==> src/rtl/snn_pkg.sv <==
// Shared SNN front-end types: encoder FSM states and datapath widths.
package snn_pkg;

    localparam int unsigned RAND_W = 8;
    localparam int unsigned STEP_W = 16;
    localparam int unsigned INT_W  = 8;

    typedef enum logic [1:0] {
        IDLE  = 2'd0,
        SCAN  = 2'd1,
        DRAIN = 2'd2,
        DONE  = 2'd3
    } enc_state_e;

endpackage

==> src/rtl/poisson_spike_encoder_if.sv <==
// Spike event stream from the encoder to the LIF array (valid/ready handshake).
interface poisson_spike_encoder_if
    import snn_pkg::*;
#(
    parameter int unsigned CH_W = 4
) ();

    logic              spk_valid;
    logic              spk_ready;
    logic [CH_W-1:0]   spk_ch;
    logic [STEP_W-1:0] spk_step;

    modport master (
        output spk_valid,
        output spk_ch,
        output spk_step,
        input  spk_ready
    );

    modport slave (
        input  spk_valid,
        input  spk_ch,
        input  spk_step,
        output spk_ready
    );

endinterface

==> src/rtl/intensity_regfile.sv <==
// Per-channel spike intensity storage: one synchronous write port, one async read port.
module intensity_regfile
    import snn_pkg::*;
#(
    parameter int unsigned NUM_CH = 16,
    parameter int unsigned CH_W   = $clog2(NUM_CH)
) (
    input  logic             clk,
    input  logic             rst,
    input  logic             we,
    input  logic [CH_W-1:0]  waddr,
    input  logic [INT_W-1:0] wdata,
    input  logic [CH_W-1:0]  raddr,
    output logic [INT_W-1:0] rdata_c
);

    logic [INT_W-1:0] mem [NUM_CH];

    always_ff @(posedge clk) begin
        if (rst) begin
            for (int i = 0; i < NUM_CH; i++) begin
                mem[i] <= '0;
            end
        end else if (we) begin
            mem[waddr] <= wdata;
        end
    end

    assign rdata_c = mem[raddr];

endmodule

==> src/rtl/poisson_spike_encoder.sv <==
// Rate-codes NUM_CH intensities into a spike event stream, one channel evaluated per cycle.
// Optional build macro POISSON_REFRACTORY_EN blocks a channel for one step after it spikes.
module poisson_spike_encoder
    import snn_pkg::*;
#(
    parameter int unsigned NUM_CH = 16,
    parameter int unsigned CH_W   = $clog2(NUM_CH)
) (
    input  logic                    clk,
    input  logic                    rst,
    input  logic [RAND_W-1:0]       rand_in,
    input  logic                    cfg_wr_en,
    input  logic [CH_W-1:0]         cfg_addr,
    input  logic [INT_W-1:0]        cfg_data,
    input  logic                    start,
    input  logic [STEP_W-1:0]       num_steps,
    output logic                    busy,
    output logic                    done,
    poisson_spike_encoder_if.master spk
);

    enc_state_e        state;
    enc_state_e        state_nxt;
    logic [CH_W-1:0]   ch_ptr;
    logic [STEP_W-1:0] step_cnt;
    logic [STEP_W-1:0] last_step;
    logic [INT_W-1:0]  rd_int;
    logic              start_acc;
    logic              slot_free;
    logic              eval_en;
    logic              last_ch;
    logic              raw_hit;
    logic              hit;

    intensity_regfile #(
        .NUM_CH (NUM_CH),
        .CH_W   (CH_W)
    ) u_regfile (
        .clk     (clk),
        .rst     (rst),
        .we      (cfg_wr_en && (state == IDLE)),
        .waddr   (cfg_addr),
        .wdata   (cfg_data),
        .raddr   (ch_ptr),
        .rdata_c (rd_int)
    );

    assign raw_hit = (rand_in < rd_int);

`ifdef POISSON_REFRACTORY_EN
    // Each channel is evaluated once per step, so its bit always holds last step's outcome.
    logic [NUM_CH-1:0] refr;

    always_ff @(posedge clk) begin
        if (rst) begin
            refr <= '0;
        end else if (start_acc) begin
            refr <= '0;
        end else if (eval_en) begin
            refr[ch_ptr] <= hit;
        end
    end

    assign hit = raw_hit && !refr[ch_ptr];
`else
    assign hit = raw_hit;
`endif

    // State register; busy/done are registered decodes of the next state.
    always_ff @(posedge clk) begin
        if (rst) begin
            state <= IDLE;
            busy  <= 1'b0;
            done  <= 1'b0;
        end else begin
            state <= state_nxt;
            busy  <= (state_nxt != IDLE);
            done  <= (state_nxt == DONE);
        end
    end

    // Next-state and evaluation control.
    always_comb begin
        state_nxt = state;
        start_acc = 1'b0;
        eval_en   = 1'b0;
        slot_free = !spk.spk_valid || spk.spk_ready;
        last_ch   = (ch_ptr == CH_W'(NUM_CH - 1));
        case (state)
            IDLE: begin
                if (start) begin
                    start_acc = 1'b1;
                    state_nxt = (num_steps == '0) ? DONE : SCAN;
                end
            end
            SCAN: begin
                eval_en = slot_free;
                if (slot_free && last_ch && (step_cnt == last_step)) begin
                    state_nxt = DRAIN;
                end
            end
            DRAIN: begin
                if (slot_free) begin
                    state_nxt = DONE;
                end
            end
            DONE:    state_nxt = IDLE;
            default: state_nxt = IDLE;
        endcase
    end

    // Channel/step pointers and the one-deep spike output slot.
    always_ff @(posedge clk) begin
        if (rst) begin
            ch_ptr        <= '0;
            step_cnt      <= '0;
            last_step     <= '0;
            spk.spk_valid <= 1'b0;
            spk.spk_ch    <= '0;
            spk.spk_step  <= '0;
        end else begin
            if (start_acc) begin
                ch_ptr    <= '0;
                step_cnt  <= '0;
                last_step <= num_steps - STEP_W'(1);
            end
            if (eval_en) begin
                spk.spk_valid <= hit;
                if (hit) begin
                    spk.spk_ch   <= ch_ptr;
                    spk.spk_step <= step_cnt;
                end
                if (last_ch) begin
                    ch_ptr   <= '0;
                    step_cnt <= (step_cnt == last_step) ? '0 : step_cnt + STEP_W'(1);
                end else begin
                    ch_ptr <= ch_ptr + CH_W'(1);
                end
            end else if (spk.spk_ready) begin
                spk.spk_valid <= 1'b0;
            end
        end
    end

endmodule

==> src/flat_wrapper.sv <==
// flat-port wrapper written by rule: the top's interface ports become plain ports
module poisson_spike_encoder_flat import snn_pkg::*;
#(
    parameter int unsigned NUM_CH = 16,
    parameter int unsigned CH_W   = $clog2(NUM_CH)
)
  (clk, rst, rand_in, cfg_wr_en, cfg_addr, cfg_data, start, num_steps, busy, done, spk_spk_valid, spk_spk_ch, spk_spk_step, spk_spk_ready);
  poisson_spike_encoder_if #(.CH_W(CH_W)) spk_i ();
  input  logic clk;
  input  logic rst;
  input  logic [RAND_W-1:0] rand_in;
  input  logic cfg_wr_en;
  input  logic [CH_W-1:0] cfg_addr;
  input  logic [INT_W-1:0] cfg_data;
  input  logic start;
  input  logic [STEP_W-1:0] num_steps;
  output logic busy;
  output logic done;
  output wire logic [$bits(spk_i.spk_valid)-1:0] spk_spk_valid;
  output wire logic [$bits(spk_i.spk_ch)-1:0] spk_spk_ch;
  output wire logic [$bits(spk_i.spk_step)-1:0] spk_spk_step;
  input wire logic [$bits(spk_i.spk_ready)-1:0] spk_spk_ready;
  assign spk_spk_valid = spk_i.spk_valid;
  assign spk_spk_ch = spk_i.spk_ch;
  assign spk_spk_step = spk_i.spk_step;
  assign spk_i.spk_ready = spk_spk_ready;
  poisson_spike_encoder #(.NUM_CH(NUM_CH), .CH_W(CH_W)) u_core (.clk(clk), .rst(rst), .rand_in(rand_in), .cfg_wr_en(cfg_wr_en), .cfg_addr(cfg_addr), .cfg_data(cfg_data), .start(start), .num_steps(num_steps), .busy(busy), .done(done), .spk(spk_i));
endmodule
==> config.mk <==
export PLATFORM = asap7
export DESIGN_NAME = poisson_spike_encoder_flat
export DESIGN_NICKNAME = d
export VERILOG_FILES = /design/src/rtl/snn_pkg.sv /design/src/rtl/poisson_spike_encoder_if.sv /design/src/rtl/intensity_regfile.sv /design/src/rtl/poisson_spike_encoder.sv /design/src/flat_wrapper.sv
export SDC_FILE = /design/constraint.sdc
export NUM_CORES = 1
export LEC_CHECK = 0
export ABC_AREA = 1
export BUFFER_PORTS_ARGS = -buffer_cell BUFx3_ASAP7_75t_R
export CAP_MARGIN = 20
export CORE_MARGIN = 1.2
export CORE_UTILIZATION = 60
export CORNER = BC
export CTS_BUF_LIST = BUFx8_ASAP7_75t_R
export CTS_CLUSTER_DIAMETER = 20
export DETAILED_ROUTE_END_ITERATION = 8
export GPL_TIMING_DRIVEN = 0
export PLACE_DENSITY = 0.8
export SLEW_MARGIN = 5
export SYNTH_ARGS = -nofsm -noshare
export SYNTH_HDL_FRONTEND = slang
export SYNTH_SLANG_ARGS = --single-unit
export TNS_END_PERCENT = 10
==> constraint.sdc <==
# times in ps, capacitances in fF
create_clock -name clk -period 700 [get_ports clk]
set_clock_uncertainty 20 [all_clocks]
set_input_delay 210 -clock clk [delete_from_list [all_inputs] [get_ports clk]]
set_output_delay 210 -clock clk [all_outputs]
set_load 2 [all_outputs]
==> run summary, run 1 <==
Vias in the first global route -> 10,100
Outcome -> finished, final reports clean
Wire per inst -> 2.37 um
WHS Path Cells -> 1
Postcts setup bufs -> 0
Synth unique cells -> 37
Max clock buf depth -> 2
P per Cell Area -> 5220 nW/um^2
Buffers and inverters on the worst path -> 2
Routed wire length -> 3430 um
Yosys warns -> 1
Fraction of final layout cells sized beyond drive strength 1 -> 20.5%
Placed instance area -> 165 sq um
CP Data Arrival Time -> 436 ps
Htree depth -> 4
Via count -> 11,000
Hold endpoint -> u_core.last_step[0]
Worst Setup Path Type -> in2reg
Final net count -> 1,358
Min-Delay Startpoint -> u_core.last_step[0]
DRC viols -> 0
Final WS setup -> 290 ps
CP max stage delay -> 43 ps
CTS tree -> built
Total core area -> 255 sq um
Placer congestion estimate -> 0.552
Power Total -> 0.000886 W
Mean post-synth cell area -> 0.126 sq um
P_leak -> 109 nW
DIE HEIGHT -> 18.5 um
Setup crit start kind -> input pin
Hold WS -> 18.1 ps
Post-DP HPWL -> 2600 um
CP cell instances -> BUFx2, INVx1, AND4x1, AND2x2, AND3x1, NOR2x1, AO22x1
Antenna Nets Post-Route -> 0
R2R Setup Slk -> 386 ps
I/O Pins -> 64
1st-pass router iterations -> 4
Largest net degree at the start of global routing -> 19
Vias per cell -> 7.63
Max_cap viols -> 0
Critical R2R Capture -> u_core.spk.spk_ch[0]
Commonest non-fill, non-tap cell in the layout -> INVx1
Global Route Usage Sum -> 12.2%
Peak VDD IR -> 2170 uV
Gr ovfl total -> 0
Critical path capture point type -> flip-flop
Syn-to-layout area delta -> 9.08%
Clock latency on the worst-skew pair -> 53 ps
Period utilization -> 58.5%
Fin crit period -> 410 ps
Number of port buffers -> 62
Post-Syn Area -> 156 sq um
Sequential share of the synthesized area -> 36.1%
Max frequency -> 2.44 GHz
Clock-pin slew on the worst setup and hold paths -> 16 ps
Worst reg2reg path depth -> 15
Post-synth top flop -> DFFHQNx1
Die area -> 343 sq um
Post-Syn Instances -> 1,236
Hold buffer count at CTS -> 0
Layout Cell Area excl Fill -> 170 sq um
Number of buffers created by CTS -> 17
Slew @ Worst Pin -> 70.7 ps
Slew margin rel. -> 77.9%
Setup TNS -> 0 ps
Root buf cell -> BUFx8
Crit-path slowest cell -> AND4x1
Final hold violation count -> 0
Slew Limit Fails -> 0
Type of the worst min-delay path -> reg2reg
Req. time, crit path -> 726 ps
Final setup vio count -> 0
Post-synth ARST share -> 0%
Number of synthesized register bits -> 193
Clock sinks -> 193
RSZ-0062 raised after global routing -> false
Initial Utilization -> 60.9%
Most frequent cells in the layout -> 229 x INVx1, 193 x DFFHQNx1, 112 x AOI21x1
Pre-CTS WS -> 241 ps
Post-CTS Resized -> 0
Crit-path leading delay family -> simple AND/OR/NAND/NOR gates
Syn nets -> 1,277
Die Wd -> 18.5 um
Crit Path Max Fanout -> 10
First-pass GRT wire length -> 5310 um
Iter 0 DRT Violations -> 228
Diode count -> 0
Num rows -> 59
-- worst register-to-register path, stage by stage (launching register included) --
cell and delay, ps:
DFFHQNx1 52, INVx4 17, BUFx3 29, NAND2x1 13, AOI21x1 15, INVx1 11, AOI21x1 10, NAND2x1 14
NAND3x1 17, NAND2x1 12, NAND2x1 12, OAI21x1 16, NAND2x2 19, BUFx6f 22, NAND3x1 11, AOI21x1 10
-- registers in the layout (all words and copies together) (netlist names), named ones only --
name and flops:
u_core.spk.spk_valid 1, u_core.last_step 16, u_core.state 2, u_core.u_regfile.mem 128, u_core.done 1, u_core.spk.spk_ch 4
u_core.step_cnt 16, u_core.ch_ptr 4, u_core.spk.spk_step 16, u_core.busy 1
-- worst max-delay path by stage --
| stage | startpoint | to | slack, ps | depth (start not counted) |
|---|---|---|---|---|
| 6_report | rst | u_core.u_regfile.mem[13][5] | 290 | 7 |
| 5_1_grt | rst | u_core.u_regfile.mem[13][7] | 284 | 7 |
| 4_1_cts | rst | u_core.u_regfile.mem[13][6] | 299 | 7 |
| 3_5_place_dp | rst | u_core.u_regfile.mem[13][7] | 241 | 7 |
| 3_3_place_gp | rst | u_core.u_regfile.mem[13][6] | 243 | 7 |
| 2_1_floorplan | rst | u_core.u_regfile.mem[6][0] | 287 | 7 |
-- metal layers --
metal,vias up,track usage (%),routed length [um]
M4,73,2.43,280
M5,0,2.44,72
M1,4296,-,-
M7,-,0,0
M2,6111,25.8,1200
M6,0,0,0
M3,569,28.1,1870
-- cell families after synthesis --
kind of cell	count (synthesis)	share of synthesized area (%)
AO/OA/AOI/OAI	427	31.7
AND/OR/NAND/NOR	286	18.1
XOR/XNOR	28	2.88
flip-flops	193	36.1
buffers and inverters	302	11.1
-- per-stage QoR --
stage / utilization [%] / std cells
after floorplan: - / 1236
after global placement: 64.4 / 1416
after detailed placement: 64.4 / 1416
after CTS: 66.5 / 1448
after global routing: 66.5 / 1448
final: 66.5 / 1448
-- Yosys cell counts (2+ instances only) --
master	number	area (sq um)
BUFx6f	12	1.75
OR4x1	3	0.306
AO32x1	66	7.70
AO21x1	47	4.11
AND3x1	20	1.75
OA211x2	5	0.583
AOI211x1	6	1.05
NOR2x2	2	0.292
OAI21x1	87	10.1
BUFx4f	3	0.350
BUFx2	39	2.84
NAND2x2	2	0.292
BUFx5	2	0.233
INVx2	2	0.117
NOR3x1	3	0.481
BUFx12f	4	1.05
AND2x4	2	0.292
AND4x1	6	0.612
NOR2x1	85	7.44
INVx1	229	10.0
DFFHQNx1	193	56.3
OA21x2	33	3.37
NAND2x1	98	8.57
NAND3x1	31	4.97
AND2x2	31	2.71
XOR2x2	19	3.05
AO22x1	67	8.79
XNOR2x2	9	1.44
AOI22x1	3	0.437
AOI21x1	112	13.1
BUFx3	9	0.787
-- power breakdown --
part	leakage, nW	internal, W	switching (W)	total [W]
combinational	73.2	0.0000586	0.0000912	0.000150
clock	3.95	0.000133	0.000173	0.000306
sequential	31.7	0.000425	0.00000546	0.000430
total	109	0.000616	0.000270	0.000886
-- area by class of cell --
type / count / area, sq um
fill: 1379 / 85.7
multi-input combinational: 741 / 82.1
sequential: 193 / 56.3
inverter: 233 / 10.3
buffer: 69 / 7.01
timing repair buffer: 62 / 5.42
tap: 118 / 3.44
clock buffer: 18 / 3.15
clock inverter: 14 / 2.13
No activity file was read; power rests on OpenSTA's default activity.
==> inputs of run 2 (changes only) <==
Settings changed: CORE_UTILIZATION 60 to 57.
Clock period 700 ps to 350 ps, I/O delays scaled along.
==> run 2 against run 1 <==
Design area grew 0.27%. Clock-buffer cell count stayed put. Utilization decreased by 2.6 points. Sequential cell count is the same. Via count increased by 0.60%. Clock power increased by 100%. Register-to-register slack got worse by 350 ps. Global-route usage shrank 0.65 points. Total power is 100% higher. Critical path depth increased by 7. Largest power group unchanged. Non-clock buffer count is the same.
==> run summary, run 2 (same netlist as run 1, synthesis figures left out) <==
Initial Utilization -> 58.3%
Number of buffers created by CTS -> 17
Largest net degree at the start of global routing -> 19
Clock sinks -> 193
Vias per cell -> 7.67
Slew @ Worst Pin -> 69.3 ps
CTS tree -> built
GR Util M2 -> 24.2%
Postcts setup bufs -> 0
CP max stage delay -> 53 ps
M4 Use GR -> 2.07%
1st-pass router iterations -> 4
First-pass GRT wire length -> 5320 um
Die Wd -> 18.9 um
Final net count -> 1,358
Comb pwr share -> 16.9%
P per Cell Area -> 10,400 nW/um^2
Worst Setup Path Type -> reg2reg
Vias in the first global route -> 10,300
Most frequent cells in the layout -> 230 x INVx1, 193 x DFFHQNx1, 112 x AOI21x1
Critical path capture point type -> flip-flop
Hold buffer count at CTS -> 0
Placer congestion estimate -> 0.566
Final setup vio count -> 0
Type of the worst min-delay path -> reg2reg
Max frequency -> 3.23 GHz
Commonest non-fill, non-tap cell in the layout -> INVx1
Placed cells -> 1,418
Sw frac -> 30.5%
I/O Pins -> 64
Post-CTS Resized -> 0
Htree depth -> 4
DIE HEIGHT -> 18.9 um
Core Util, Final -> 63.8%
Slew margin rel. -> 78.3%
Clock-pin slew on the worst setup and hold paths -> 16 ps
Total core area -> 267 sq um
Crit-path most repeated cell -> OAI21x1
Non-filler cells, final -> 1,450
CP Data Arrival Time -> 332 ps
Num rows -> 60
Clock latency on the worst-skew pair -> 55 ps
Diode count -> 0
Power share of the sequential group -> 48.5%
Req. time, crit path -> 372 ps
Power Total -> 0.00177 W
Global Route Usage Sum -> 11.6%
Crit Path Max Fanout -> 10
Syn-to-layout area delta -> 9.38%
Number of port buffers -> 62
Via count -> 11,100
Wire per inst -> 2.40 um
Top Usage Layer GRT -> M3
Antenna Nets Post-Route -> 0
Max clock buf depth -> 2
P_leak -> 109 nW
Final hold violation count -> 0
Max_cap viols -> 0
Int Power -> 0.00123 W
Slew Limit Fails -> 0
Crit-path slowest cell -> DFFHQNx1
Clock power share -> 34.6%
Post-DP HPWL -> 2650 um
Iter 0 DRT Violations -> 209
Fraction of final layout cells sized beyond drive strength 1 -> 20.4%
Max reg flops -> 128
Layout Cell Area excl Fill -> 170 sq um
CP cell instances -> BUFx12f, BUFx2, AO21x1, NOR2x1, OAI21x1, NOR2x1, OAI21x1, INVx1, OAI21x1, AOI21x1, NOR2x2, BUFx6f, OAI21x1, AOI21x1
Fin crit period -> 310 ps
Root buf cell -> BUFx8
Switching power -> 0.000542 W
# fillers -> 1,404
M3 usage -> 26.7%
Die area -> 358 sq um
DRC viols -> 0
RSZ-0062 raised after global routing -> false
Hold WS -> 18.3 ps
Routed wire length -> 3480 um
Gr ovfl total -> 0
Period utilization -> 88.6%
Outcome -> finished, final reports clean
Placed instance area -> 165 sq um
Setup crit start kind -> flip-flop
Peak VDD IR -> 4890 uV
Top reg by flops -> u_core.u_regfile.mem
[run 2: changes by cell type in the layout (fill, tap and decap cells not counted), sizes merged]
cell | before | now
CKINVDC | 3 | 5
INV | 244 | 242
[run 2: path summary, 6_finish.rpt]
check | startpoint | to | slack [ps] | depth (start not counted)
setup reg to reg | flip-flop | u_core.spk.spk_ch[0] | 40 | 14
setup / recovery | flip-flop | u_core.spk.spk_ch[0] | 40 | 14
hold / removal | u_core.last_step[0] | u_core.last_step[0] | 18 | 1
hold reg to reg | u_core.last_step[0] | u_core.last_step[0] | 18 | 1
[run 2: per-stage QoR]
step           setup WS (ps)  setup TNS [ps]
3_5_place_dp           -3.53           -27.5
4_1_cts                 45.2               0
5_1_grt                 30.2               0
3_3_place_gp           -2.41           -9.19
6_report                40.0               0
2_1_floorplan           42.1               0
[run 2: cell type report]
cell class	instances	area, sq um	share of cell area (%)
Tap cell	120	3.50	2.05
Timing Repair Buffer	62	5.42	3.18
Buffer	69	7.01	4.12
Clock buffer	18	3.15	1.85
Multi-Input combinational cell	741	82.1	48.2
Sequential cell	193	56.3	33.0
Inverter	233	10.3	6.04
Clock inverter	14	2.54	1.49
[run 2: power groups by stage]
stage	Clock, W	Sequential [W]	Combinational, W
6_report	0.000615	0.000860	0.000300
3_5_place_dp	0	0.000891	0.000297
2_1_floorplan	0	0.000889	0.000241
3_3_place_gp	0	0.000891	0.000295
5_1_grt	0.000637	0.000860	0.000310
4_1_cts	0.000613	0.000862	0.000298
[run 2: routing by layer]
metal	up-vias	wire length (um)	part of all wire [%]
M7	-	0	0
M6	0	0	0
M5	2	97	2.8
M4	103	298	8.6
M3	625	1910	55
M2	6090	1170	34
M1	4295	-	-
[run 2: worst max-delay path: cells and delay by family (launching register included)]
family	cells	cell delay [ps]
compound gates	7	95
flops	1	53
simple gates	3	41
buf+inv	4	81
==> inputs of run 3 (changes only) <==
Settings changed: ABC_AREA 1 to unset.
==> run 3 against run 2 <==
Sequential cell count is the same. Total power is 0.43% lower. Design area fell by 4.8%. Fmax is 11% lower. Synthesized cell count is 6.1% lower. Synthesized area is 5.0% lower. Non-clock buffer count rose by 33. Largest power group unchanged. Sequential power up 0.8%.
==> run summary, run 3 <==
Post-Syn Area -> 148 sq um
Post-synth ARST share -> 0%
Placed cells -> 1,340
Final net count -> 1,282
DRC viols -> 0
Final hold violation count -> 0
Power Total -> 0.00177 W
Req. time, crit path -> 368 ps
Initial Utilization -> 57.9%
Clock sinks -> 193
Setup crit end -> u_core.busy
Largest net degree at the start of global routing -> 20
Syn nets -> 1,202
Setup crit start kind -> input pin
Wire per inst -> 2.48 um
First-pass GRT wire length -> 5210 um
Number of synthesized register bits -> 193
Yosys top cell area share -> 38.1%
Period utilization -> 99.5%
Synth top area cells -> DFFHQNx1 38%, OA21x2 7.7%, OAI21x1 7.7%
Fraction of final layout cells sized beyond drive strength 1 -> 36.4%
Placed instance area -> 157 sq um
Via count -> 10,900
Diode count -> 0
Crit-path slowest cell -> OR4x1
Peak VDD IR -> 5240 uV
Final setup vio count -> 0
Critical path capture point type -> flip-flop
Yosys warns -> 1
CP Data Arrival Time -> 367 ps
Post-synth top flop -> DFFHQNx1
Number of port buffers -> 61
Routed wire length -> 3400 um
Outcome -> finished, final reports clean
CP cell instances -> BUFx3, OR3x2, OR3x2, OR3x2, OR3x2, OR4x1, OR3x2, OR4x1, AO21x2, OAI21x1
Flip-flop and latch area -> 56.3 sq um
CP max stage delay -> 37 ps
DIE HEIGHT -> 18.5 um
Critical R2R Capture -> u_core.spk.spk_step[9]
Syn-to-layout area delta -> 9.66%
R2R Setup Slk -> 7 ps
Sequential share of the synthesized area -> 38.1%
Number of buffers created by CTS -> 17
Clock latency on the worst-skew pair -> 53 ps
Layout Cell Area excl Fill -> 162 sq um
Post-synth top area cell -> DFFHQNx1
Total core area -> 255 sq um
Vias in the first global route -> 9,848
Slew Limit Fails -> 0
Setup TNS -> 0 ps
Placer congestion estimate -> 0.599
Die Wd -> 18.5 um
Crit Path Max Fanout -> 5
Num rows -> 59
Worst Setup Path Type -> in2reg
Area of the multi-input gates -> 78.7 sq um
Worst reg2reg path depth -> 12
P_leak -> 110 nW
Clock-pin slew on the worst setup and hold paths -> 18 ps
Post-Syn Instances -> 1,161
Die area -> 342 sq um
Post-DP HPWL -> 2540 um
Antenna Nets Post-Route -> 0
Gr ovfl total -> 0
Non-filler cells, final -> 1,372
CTS tree -> built
Most common cell in the netlist -> DFFHQNx1
Max reg flops -> 128
Max clock buf depth -> 2
Max_cap viols -> 0
Most frequent cells in the layout -> 193 x DFFHQNx1, 113 x INVx1, 112 x OA21x2
I/O Pins -> 64
Slew @ Worst Pin -> 78.8 ps
Hold buffer count at CTS -> 0
RSZ-0062 raised after global routing -> true
Iter 0 DRT Violations -> 272
Htree depth -> 4
Slew margin rel. -> 75.4%
Crit-path most repeated cell -> OR3x2
Critical path startpoint -> num_steps[1]
1st-pass router iterations -> 4
Commonest non-fill, non-tap cell in the layout -> DFFHQNx1
Fin crit period -> 348 ps
Synth cell count leaders -> 193 x DFFHQNx1, 114 x INVx1, 112 x OA21x2
Global Route Usage Sum -> 12.0%
# fillers -> 1,328
Core Util, Final -> 63.5%
Synth unique cells -> 38
P per Cell Area -> 10,900 nW/um^2
Top reg by flops -> u_core.u_regfile.mem
Mean post-synth cell area -> 0.127 sq um
Root buf cell -> BUFx8
Vias per cell -> 7.93
Max frequency -> 2.87 GHz
Type of the worst min-delay path -> reg2reg
run 3: per-layer routing:
layer,global-route usage (%),wire length [um],vias up
M1,-,-,4178
M2,26.4,1220,5950
M3,26.6,1800,684
M4,2.36,312,74
M5,2.08,63,0
M6,0,0,0
M7,0,0,-
run 3: where the power goes:
| group | internal, W | switching [W] | total [W] |
|---|---|---|---|
| combinational | 0.000120 | 0.000144 | 0.000264 |
| sequential | 0.000854 | 0.0000132 | 0.000867 |
| clock | 0.000272 | 0.000364 | 0.000636 |
| total | 0.00125 | 0.000521 | 0.00177 |
run 3: critical path: cells and delay by family:
| family | cells | cell delay (ps) |
|---|---|---|
| and+or+nand+nor | 7 | 214 |
| AOI/OAI and AO/OA | 2 | 33 |
| buffers and inverters | 1 | 12 |
run 3: cell families after synthesis:
family | count (synthesis) | share of synthesized area [%]
and+or+nand+nor | 265 | 16.4
xor gates and xnor gates | 27 | 2.93
adders and majority gates | 4 | 0.355
AOI/OAI and AO/OA | 453 | 33.6
DFF | 193 | 38.1
buffers and inverters | 219 | 8.71
run 3: what timing repair did:
| action | in CTS | in global routing |
|---|---|---|
| setup buffers | 0 | 1 |
| setup endpoints to repair | 0 | 16 |
| resized for setup | 0 | 2 |
| hold endpoints to repair | 0 | 0 |
run 3: final cells by class:
cell class | count | share of cell area, %
Tap cell | 118 | 2.12
Timing Repair Buffer | 62 | 3.38
Clock inverter | 14 | 1.39
Multi-Input combinational cell | 749 | 48.5
Sequential cell | 193 | 34.7
Buffer | 102 | 4.76
Clock buffer | 18 | 1.94
Inverter | 116 | 3.16
run 3: worst min path at each step:
stage	from	endpoint	slack, ps	depth (start not counted)
2_1_floorplan	u_core.last_step[10]	u_core.last_step[10]	20	1
3_3_place_gp	u_core.last_step[11]	u_core.last_step[11]	22	1
3_5_place_dp	u_core.last_step[8]	u_core.last_step[8]	22	1
4_1_cts	u_core.last_step[8]	u_core.last_step[8]	23	1
5_1_grt	u_core.last_step[10]	u_core.last_step[10]	25	1
6_report	u_core.last_step[11]	u_core.last_step[11]	23	1
run 3: through the flow:
stage	hold slack [ps]	setup WS, ps
finish	23.0	1.70
global route	25.3	-1.87
CTS	23.0	2.42
detailed placement	22.3	-52.5
global placement	22.3	-50.4
floorplan	20.4	-26.6
